### src/rtl/rs_pkg.sv
// Shared types and constants for the integer reservation station.
// Holds the entry layout, the ALU op encodings and the wakeup match helper.
package rs_pkg;

  localparam int RS_XLEN   = 32;
  localparam int TAG_W     = 5;
  localparam int EXEC_RS_W = 73;

  typedef enum logic [3:0] {
    ALU_ADD  = 4'b0000,
    ALU_SUB  = 4'b0001,
    ALU_SLL  = 4'b0010,
    ALU_SLT  = 4'b0100,
    ALU_SLTU = 4'b0110,
    ALU_XOR  = 4'b1000,
    ALU_SRL  = 4'b1010,
    ALU_SRA  = 4'b1011,
    ALU_OR   = 4'b1100,
    ALU_AND  = 4'b1110
  } alu_op_e;

  typedef struct packed {
    logic               valid;
    logic [3:0]         aluop;
    logic [TAG_W-1:0]   rd;
    logic [RS_XLEN-1:0] op1;
    logic               op1_rdy;
    logic [TAG_W-1:0]   op1_tag;
    logic [RS_XLEN-1:0] op2;
    logic               op2_rdy;
    logic [TAG_W-1:0]   op2_tag;
  } rs_entry_t;

  // Register 0 is hardwired, so a completion to rd 0 never satisfies a waiting operand.
  function automatic logic cdb_match(input logic             cdb_valid,
                                     input logic [TAG_W-1:0] cdb_rd,
                                     input logic             rdy,
                                     input logic [TAG_W-1:0] tag);
    return cdb_valid && (cdb_rd != '0) && !rdy && (tag == cdb_rd);
  endfunction

endpackage

### src/rtl/rs_pick_lowest.sv
// One-hot priority picker: grants the lowest set bit of req; any flags a non-empty request.
// Purely combinational.
module rs_pick_lowest #(
  parameter int N = 4
) (
  input  logic [N-1:0] req,
  output logic [N-1:0] gnt,
  output logic         any
);

  always_comb begin
    gnt = '0;
    for (int i = N - 1; i >= 0; i--) begin
      if (req[i]) begin
        gnt    = '0;
        gnt[i] = 1'b1;
      end
    end
  end

  assign any = |req;

endmodule

### src/rtl/rs_integer.sv
// Integer reservation station: buffers dispatched ops, snoops the completion bus for
// missing operands, issues the lowest-index ready entry each cycle through a register.
module rs_integer
  import rs_pkg::*;
#(
  parameter int DEPTH = 4,
  parameter int XLEN  = 32
) (
  input  logic                 clk,
  input  logic                 reset,
  input  logic                 flush,
  input  logic                 dispatch_valid,
  output logic                 dispatch_ready,
  input  logic [3:0]           dispatch_aluop,
  input  logic [4:0]           dispatch_rd,
  input  logic [XLEN-1:0]      dispatch_op1,
  input  logic                 dispatch_op1_rdy,
  input  logic [4:0]           dispatch_op1_tag,
  input  logic [XLEN-1:0]      dispatch_op2,
  input  logic                 dispatch_op2_rdy,
  input  logic [4:0]           dispatch_op2_tag,
  input  logic                 cdb_valid,
  input  logic [4:0]           cdb_rd,
  input  logic [XLEN-1:0]      cdb_result,
  output logic                 exec_enable,
  output logic [EXEC_RS_W-1:0] exec_rs,
  output logic [3:0]           free_count
);

  localparam logic [3:0] DEPTH_CNT = 4'(DEPTH);

  rs_entry_t        ent     [DEPTH];
  rs_entry_t        ent_nxt [DEPTH];
  rs_entry_t        new_ent;
  rs_entry_t        iss_ent;
  logic [DEPTH-1:0] free_vec;
  logic [DEPTH-1:0] rdy_vec;
  logic [DEPTH-1:0] free_oh;
  logic [DEPTH-1:0] iss_oh;
  logic             free_any;
  logic             iss_any;
  logic             accept;
  logic             issue;

  always_comb begin
    for (int i = 0; i < DEPTH; i++) begin
      free_vec[i] = !ent[i].valid;
      rdy_vec[i]  = ent[i].valid && ent[i].op1_rdy && ent[i].op2_rdy;
    end
  end

  rs_pick_lowest #(.N(DEPTH)) u_pick_free (
    .req (free_vec),
    .gnt (free_oh),
    .any (free_any)
  );

  rs_pick_lowest #(.N(DEPTH)) u_pick_issue (
    .req (rdy_vec),
    .gnt (iss_oh),
    .any (iss_any)
  );

  // Readiness comes from registered free_count, so an issue never frees room for the same-cycle dispatch.
  assign dispatch_ready = (free_count != 4'd0);
  assign accept         = dispatch_valid && dispatch_ready && free_any && !flush;
  assign issue          = iss_any && !flush;

  always_comb begin
    new_ent         = '0;
    new_ent.valid   = 1'b1;
    new_ent.aluop   = dispatch_aluop;
    new_ent.rd      = dispatch_rd;
    new_ent.op1     = dispatch_op1;
    new_ent.op1_rdy = dispatch_op1_rdy;
    new_ent.op1_tag = dispatch_op1_tag;
    new_ent.op2     = dispatch_op2;
    new_ent.op2_rdy = dispatch_op2_rdy;
    new_ent.op2_tag = dispatch_op2_tag;
    if (cdb_match(cdb_valid, cdb_rd, dispatch_op1_rdy, dispatch_op1_tag)) begin
      new_ent.op1     = cdb_result;
      new_ent.op1_rdy = 1'b1;
    end
    if (cdb_match(cdb_valid, cdb_rd, dispatch_op2_rdy, dispatch_op2_tag)) begin
      new_ent.op2     = cdb_result;
      new_ent.op2_rdy = 1'b1;
    end
  end

  always_comb begin
    iss_ent = '0;
    for (int i = 0; i < DEPTH; i++) begin
      if (iss_oh[i]) iss_ent = ent[i];
    end
  end

  always_comb begin
    for (int i = 0; i < DEPTH; i++) begin
      ent_nxt[i] = ent[i];
      if (ent[i].valid && cdb_match(cdb_valid, cdb_rd, ent[i].op1_rdy, ent[i].op1_tag)) begin
        ent_nxt[i].op1     = cdb_result;
        ent_nxt[i].op1_rdy = 1'b1;
      end
      if (ent[i].valid && cdb_match(cdb_valid, cdb_rd, ent[i].op2_rdy, ent[i].op2_tag)) begin
        ent_nxt[i].op2     = cdb_result;
        ent_nxt[i].op2_rdy = 1'b1;
      end
      if (issue && iss_oh[i]) ent_nxt[i].valid = 1'b0;
      if (accept && free_oh[i]) ent_nxt[i] = new_ent;
      if (flush) ent_nxt[i].valid = 1'b0;
    end
  end

  always_ff @(posedge clk or posedge reset) begin
    if (reset) begin
      for (int i = 0; i < DEPTH; i++) ent[i] <= '0;
    end else begin
      for (int i = 0; i < DEPTH; i++) ent[i] <= ent_nxt[i];
    end
  end

  always_ff @(posedge clk or posedge reset) begin
    if (reset) begin
      free_count <= DEPTH_CNT;
    end else if (flush) begin
      free_count <= DEPTH_CNT;
    end else begin
      case ({accept, issue})
        2'b10:   free_count <= free_count - 4'd1;
        2'b01:   free_count <= free_count + 4'd1;
        default: free_count <= free_count;
      endcase
    end
  end

  // exec_rs deliberately holds its last word when nothing issues.
  always_ff @(posedge clk or posedge reset) begin
    if (reset) begin
      exec_enable <= 1'b0;
      exec_rs     <= '0;
    end else begin
      exec_enable <= issue;
      if (issue) exec_rs <= {iss_ent.aluop, iss_ent.rd, iss_ent.op1, iss_ent.op2};
    end
  end

endmodule

### config.mk
export PLATFORM = asap7
export DESIGN_NAME = rs_integer
export DESIGN_NICKNAME = d
export VERILOG_FILES = /design/src/rtl/rs_pkg.sv /design/src/rtl/rs_pick_lowest.sv /design/src/rtl/rs_integer.sv
export SDC_FILE = /design/constraint.sdc
export NUM_CORES = 1
export LEC_CHECK = 0
export ABC_AREA = 1
export BUFFER_PORTS_ARGS = -buffer_cell BUFx2_ASAP7_75t_R
export CELL_PAD_IN_SITES_DETAIL_PLACEMENT = 0
export CELL_PAD_IN_SITES_GLOBAL_PLACEMENT = 1
export CORE_MARGIN = 1
export CORE_UTILIZATION = 45
export CORNER = BC
export CTS_CLUSTER_DIAMETER = 15
export DETAILED_ROUTE_END_ITERATION = 16
export MAX_ROUTING_LAYER = M5
export PLACE_DENSITY = 0.77
export SYNTH_ARGS = -nofsm -noshare
export SYNTH_HDL_FRONTEND = slang
export SYNTH_SLANG_ARGS = --single-unit
### constraint.sdc
# times in ps, capacitances in fF
create_clock -name clk -period 1070 [get_ports clk]
set_input_delay 53.5 -clock clk [delete_from_list [all_inputs] [get_ports clk]]
set_output_delay 53.5 -clock clk [all_outputs]
set_load 1 [all_outputs]
==> impl_metrics.json, run 1 <==
{
  "status": "finished clean",
  "required_ps": 1125,
  "gp_congestion": 0.611,
  "combPwrFrac_pct": 39.3,
  "drtIter0Drc": 498,
  "async_reset_ff_share_pct": 100,
  "ys_seq_area_share_pct": 42.8,
  "hold_path_class": "primary input to flip-flop",
  "internal_power_mw": 1.62,
  "grt_pass1_vias": 24800,
  "fin_hold_ws_ps": 2.78,
  "fin_util_pct": 50.3,
  "post_route_cells_drive_above_1_share_pct": 19.9,
  "maxCapViolCount": 0,
  "chipWidth_um": 30.8,
  "dpl.hpwl_um": 6140,
  "synth_ff_type": "DFFASRHQNx1",
  "finalPower_mw": 2.52,
  "cts_tree": "built",
  "synth_top_area_cell": "DFFASRHQNx1",
  "clk_latency_ps": 78,
  "pin_count": 206,
  "synth_top_area_share_pct": 42.8,
  "area.growth.synth_to_final_pct": 10.8,
  "clkSinkCount": 422,
  "cellLeakagePower_nw": 205,
  "via_count": 27200,
  "crit_fanout": 59,
  "path_class": "flip-flop to flip-flop",
  "critPathArrivalTime_ps": 545,
  "start_kind": "flip-flop",
  "yosysUniqueCellTypes": 34,
  "post_cts_resized": 0,
  "drc": 0,
  "dr_wl_m4_um": 1170,
  "routed_wl_um": 10400,
  "synth_area_sq_um": 374,
  "rows": 106,
  "grt_start_max_net_pins": 113,
  "hold_viol_final": 0,
  "fin_cells": 3478,
  "post-route-period-util_pct": 45.8,
  "clockPowerShare_pct": 19.0,
  "syn_inst": 2688,
  "p_switching_mw": 0.907,
  "hp-start": "dispatch_op1[25]",
  "fmax_ghz": 2.04,
  "finalMaxSlewViolations": 0,
  "start_util_pct": 45.4,
  "dieArea_sq_um": 949,
  "core_sq_um": 824,
  "h-tree-depth": 1,
  "hold_depth": 4,
  "wl_m2_um": 3760,
  "num_antenna_cells": 0,
  "tns_ps": 0,
  "cp_slowest_stage_delay_ps": 159,
  "path_cells": "NAND2x1, OAI21x1, NOR2x2, INVx2, NAND2x2, NOR2x1, AOI21x1",
  "grt.overflow.total": 0,
  "vdd_ir_drop_max_mv": 2.31,
  "skew_ps": 10.9,
  "ant_nets": 0,
  "drt_pass1_iterations": 4,
  "grt_pass1_wl_um": 15200,
  "tightest_slew_ps": 260,
  "grt_setup_unrepaired": "false",
  "switching_share_pct": 36.0,
  "holdPathEnd": "ent[327]$_DFFE_PP0P_",
  "cp_top_family": "simple AND/OR/NAND/NOR gates",
  "power_frac_seq_pct": 41.7,
  "route.m3.wl_um": 5200,
  "grt.total_usage_pct": 16.7,
  "fin_nets": 3321,
  "die_y_um": 30.8,
  "p_per_area_nw_per_um2": 6090,
  "cts-root-buf": "BUFx8",
  "syn_area_per_cell_sq_um": 0.139,
  "r2r_slack_ps": 580,
  "r2r-end": "ent[266]$_DFFE_PP0P_",
  "ys.warnings.count": 1,
  "cpMaxStageDelayCell": "NAND2x2",
  "reg2reg_depth": 7,
  "post-place-cells": 3411,
  "setup_violations": 0,
  "regToRegStartpoint": "free_count[0]$_DFFE_PP0P_",
  "yosys-top-cells-area": "DFFASRHQNx1 43%, NAND2x1 8.0%, AO21x1 6.5%",
  "wl_per_cell_um": 2.98,
  "cp_num_buf_inv": 1,
  "synth_seq_cells": 422,
  "numCtsBuffers": 24,
  "period_needed_ps": 490,
  "max_slew_margin_pct": 18.6,
  "crit_path_end_kind": "flip-flop",
  "io_buffer_count": 205,
  "mostFrequentLayoutCells": "422 x DFFASRHQNx1, 422 x TIEHIx1, 363 x INVx1",
  "routed_via_density": 7.82,
  "ctsLongestPathBuffers": 3,
  "path_clk_slew_ps": 16
}
## cell families (layout without fill, tap and decap cells)
| logic type | after synthesis | in the layout | synth area share, % |
|---|---|---|---|
| AO/OA/AOI/OAI | 880 | 880 | 27.3 |
| XOR/XNOR | 52 | 52 | 2.23 |
| adder cells (fa/ha/maj) | 1 | 1 | 0.0351 |
| buffers and inverters | 560 | 663 | 8.56 |
| flip-flops | 422 | 422 | 42.8 |
| other | 1 | 422 | 0.0117 |
| AND/OR/NAND/NOR | 772 | 772 | 19.0 |
## how the worst max path moves through the flow
stage                                   start                        end  slack [ps]  depth (start not counted)
global placement                        flush       ent[268]$_DFFE_PP0P_         608                          8
floorplan                               reset  free_count[2]$_DFFE_PP1P_         467                          1
finish              free_count[0]$_DFFE_PP0P_       ent[266]$_DFFE_PP0P_         580                          7
detailed placement                      flush       ent[267]$_DFFE_PP0P_         608                          8
global route        free_count[0]$_DFFE_PP0P_       ent[268]$_DFFE_PP0P_         578                          7
CTS                      ent[263]$_DFFE_PP0P_    exec_rs[12]$_DFFE_PP0P_         608                          7
## what timing repair did
action	4_1_cts	5_1_grt
setup buffers	0	0
hold buffers	23	0
hold endpoints to repair	72	0
setup endpoints to repair	0	0
## registers in the layout (all words and copies together), names as in the netlist
register and count:
free_count 4, exec_enable 1, exec_rs 73, ent 344
## per-layer routing
metal	up-vias	global-route usage, %	share of wire [%]
M7	-	-	0
M6	0	-	0
M5	0	1.86	2.2
M4	205	2.68	11
M3	2015	27.1	50
M2	15600	30.9	36
M1	9401	-	-
## worst reg2reg max path: stages (launching register included)
cell	delay (ps)
DFFASRHQNx1	57
NAND2x1	22
OAI21x1	18
NOR2x2	42
INVx2	80
NAND2x2	194
NOR2x1	40
AOI21x1	15
## cell type report
class / instances / area [sq um]
Tap cell: 266 / 7.76
Inverter: 368 / 16.2
Multi-Input combinational cell: 1705 / 182
Timing Repair Buffer: 251 / 19.0
Fill cell: 4335 / 410
Clock buffer: 37 / 9.61
Tie cell: 422 / 18.5
Clock inverter: 7 / 0.612
Sequential cell: 422 / 160
## power groups by stage
stage	Combinational [mW]	Clock, mW	Sequential [mW]
after floorplan	0.802	0	1.05
after global placement	0.971	0	1.06
after detailed placement	0.980	0	1.07
after CTS	0.986	0.480	1.05
after global routing	1.04	0.497	1.06
final	0.991	0.479	1.05
## synth_stat cells, types with 75 or more instances
cell	number
AND2x2	100
AO21x1	276
AOI21x1	105
AOI22x1	156
BUFx2	127
DFFASRHQNx1	422
INVx1	365
NAND2x1	340
NOR2x1	242
OA21x2	110
OAI21x1	75
OAI22x1	99
## per-stage QoR
step	worst slack, ps	area (sq um)
5_1_grt	578	414
4_1_cts	608	414
3_3_place_gp	608	402
6_report	580	414
2_1_floorplan	467	392
3_5_place_dp	608	402
Power figures use the tool's default switching activity.
==> run 2: changes to the inputs <==
- CORE_UTILIZATION: 45 -> 50
- PLACE_DENSITY: 0.77 -> 0.81
- clock period: 1070 -> 500 ps (I/O delays scaled with it)
==> impl_metrics.json, run 2 (synthesis results as in run 1) <==
{
  "dr_wl_m4_um": 1230,
  "clkSinkCount": 422,
  "routed_via_density": 7.57,
  "layout_commonest_cell": "BUFx2",
  "cp_slowest_stage_delay_ps": 77,
  "route.m3.wl_um": 5400,
  "grt_start_max_net_pins": 96,
  "tightest_slew_ps": 300,
  "cp_top_family": "simple AND/OR/NAND/NOR gates",
  "postCtsSetupBuffers": 0,
  "fin_area_sq_um": 443,
  "dieArea_sq_um": 860,
  "dp_slack_ps": 142,
  "post-place-cells": 3418,
  "grt.overflow.total": 0,
  "io_buffer_count": 205,
  "reg_top3": "ent: 344 flops, exec_rs: 73 flops, free_count: 4 flops",
  "chipWidth_um": 29.3,
  "drtIter0Drc": 668,
  "rows": 100,
  "grt.total_usage_pct": 18.6,
  "fin_hold_ws_ps": -0.376,
  "routed_wl_um": 10400,
  "fin_util_pct": 60.1,
  "fin_nets": 3714,
  "internal_power_mw": 3.55,
  "r2r-end": "ent[231]$_DFFE_PP0P_",
  "finalMaxSlewViolations": 0,
  "wl_per_cell_um": 2.70,
  "placed_area_sq_um": 404,
  "setup_violations": 0,
  "power_frac_seq_pct": 40.9,
  "combPwrFrac_pct": 41.2,
  "fin_cells": 3854,
  "max_slew_margin_pct": 6.16,
  "nFillCells": 3990,
  "die_y_um": 29.3,
  "via_count": 29200,
  "cellLeakagePower_nw": 227,
  "vdd_ir_drop_max_mv": 7.25,
  "cts-root-buf": "BUFx8",
  "hold_path_class": "primary input to flip-flop",
  "p_per_area_nw_per_um2": 12500,
  "core_sq_um": 736,
  "start_kind": "flip-flop",
  "top_register": "ent",
  "grt_pass1_vias": 27000,
  "path_class": "flip-flop to flip-flop",
  "cp-endpoint": "ent[231]$_DFFE_PP0P_",
  "cts_tree": "built",
  "pin_count": 206,
  "tns_ps": 0,
  "path_cells": "NAND2x1, OAI21x1, AOI21x1, BUFx3, AND2x2, INVx2, NAND2x2, OAI22x1, AO21x1",
  "clockPowerShare_pct": 17.9,
  "largest_reg_flops": 344,
  "crit_path_end_kind": "flip-flop",
  "post-route-period-util_pct": 75.3,
  "hold_viol_final": 1,
  "seqCellArea_sq_um": 160,
  "area.growth.synth_to_final_pct": 18.5,
  "h-tree-depth": 1,
  "ctsLongestPathBuffers": 3,
  "critPathLaunch": "free_count[0]$_DFFE_PP0P_",
  "ant_nets": 0,
  "reg2reg_depth": 9,
  "path_clk_slew_ps": 16,
  "start_util_pct": 50.7,
  "numCtsBuffers": 24,
  "crit_fanout": 33,
  "grt_setup_unrepaired": "false",
  "wl_m2_um": 3580,
  "clk_latency_ps": 75,
  "regToRegStartpoint": "free_count[0]$_DFFE_PP0P_",
  "mostFrequentLayoutCells": "602 x BUFx2, 422 x DFFASRHQNx1, 422 x TIEHIx1",
  "setup_slack_ps": 123,
  "drc": 0,
  "critPathArrivalTime_ps": 442,
  "fmax_ghz": 2.65,
  "multi_input_area_sq_um": 182,
  "p_switching_mw": 1.98,
  "dpl.hpwl_um": 6220,
  "path_depth": 9,
  "maxCapViolCount": 0,
  "num_antenna_cells": 0,
  "post_route_cells_drive_above_1_share_pct": 28.6,
  "switching_share_pct": 35.8,
  "cpMaxStageDelayCell": "NAND2x2",
  "finalPower_mw": 5.53,
  "grt_pass1_wl_um": 15500,
  "gp_congestion": 0.645,
  "status": "finished, violations left",
  "period_needed_ps": 377,
  "cp_num_buf_inv": 2,
  "skew_ps": 9.33,
  "drt_pass1_iterations": 5,
  "highest_layer": "M5",
  "r2r_slack_ps": 123,
  "violations": "negative hold slack",
  "required_ps": 565
}
[run 2: cell count changes in the layout (fill, tap and decap cells not counted), moves of 2 or more]
cell,change
BUFx2,+371
BUFx3,+14
BUFx6f,+8
INVx3,+2
INVx5,-2
[run 2: worst min-delay path: stages]
cell and delay (ps):
BUFx2 10, BUFx2 16, NAND2x1 12, AND2x2 16, AOI21x1 7
[run 2: what timing repair did]
item	in CTS	in global routing
hold endpoints to repair	438	1
hold buffers	393	1
resized for setup	0	0
[run 2: worst min-delay path by stage]
stage	startpoint	to	slack [ps]	depth (start not counted)
2_1_floorplan	dispatch_rd[0]	ent[162]$_DFFE_PP0P_	28	1
3_3_place_gp	exec_rs[28]$_DFFE_PP0P_	exec_rs[28]$_DFFE_PP0P_	40	1
3_5_place_dp	reset	exec_rs[4]$_DFFE_PP0P_	38	2
4_1_cts	flush	ent[85]$_DFFE_PP0P_	0.007	5
5_1_grt	cdb_result[21]	ent[285]$_DFFE_PP0P_	0.5	5
6_report	cdb_result[21]	ent[285]$_DFFE_PP0P_	-0.4	5
[run 2: cell type report]
cell class,count,area share [%]
clock buffer,35,2.08
clock inverter,7,0.125
inverter,368,3.67
multi-input combinational,1705,41.2
sequential,422,36.1
tap,251,1.65
tie,422,4.17
timing repair buffer,644,11.0
[run 2: metal layers]
metal  GRT usage [%]  vias to the layer above
M1                 -                    10200
M2              33.6                    16500
M3              31.5                     2289
M4              2.44                      204
M5              1.74                        0
M6                 -                        0
M7                 -                        -
[run 2: power groups by stage]
stage / sequential, mW / combinational (mW) / clock [mW]
after global routing: 2.28 / 2.37 / 1.03
final: 2.26 / 2.28 / 0.991
after global placement: 2.28 / 2.06 / 0
after detailed placement: 2.28 / 2.08 / 0
after floorplan: 2.24 / 1.72 / 0
after CTS: 2.26 / 2.25 / 0.994
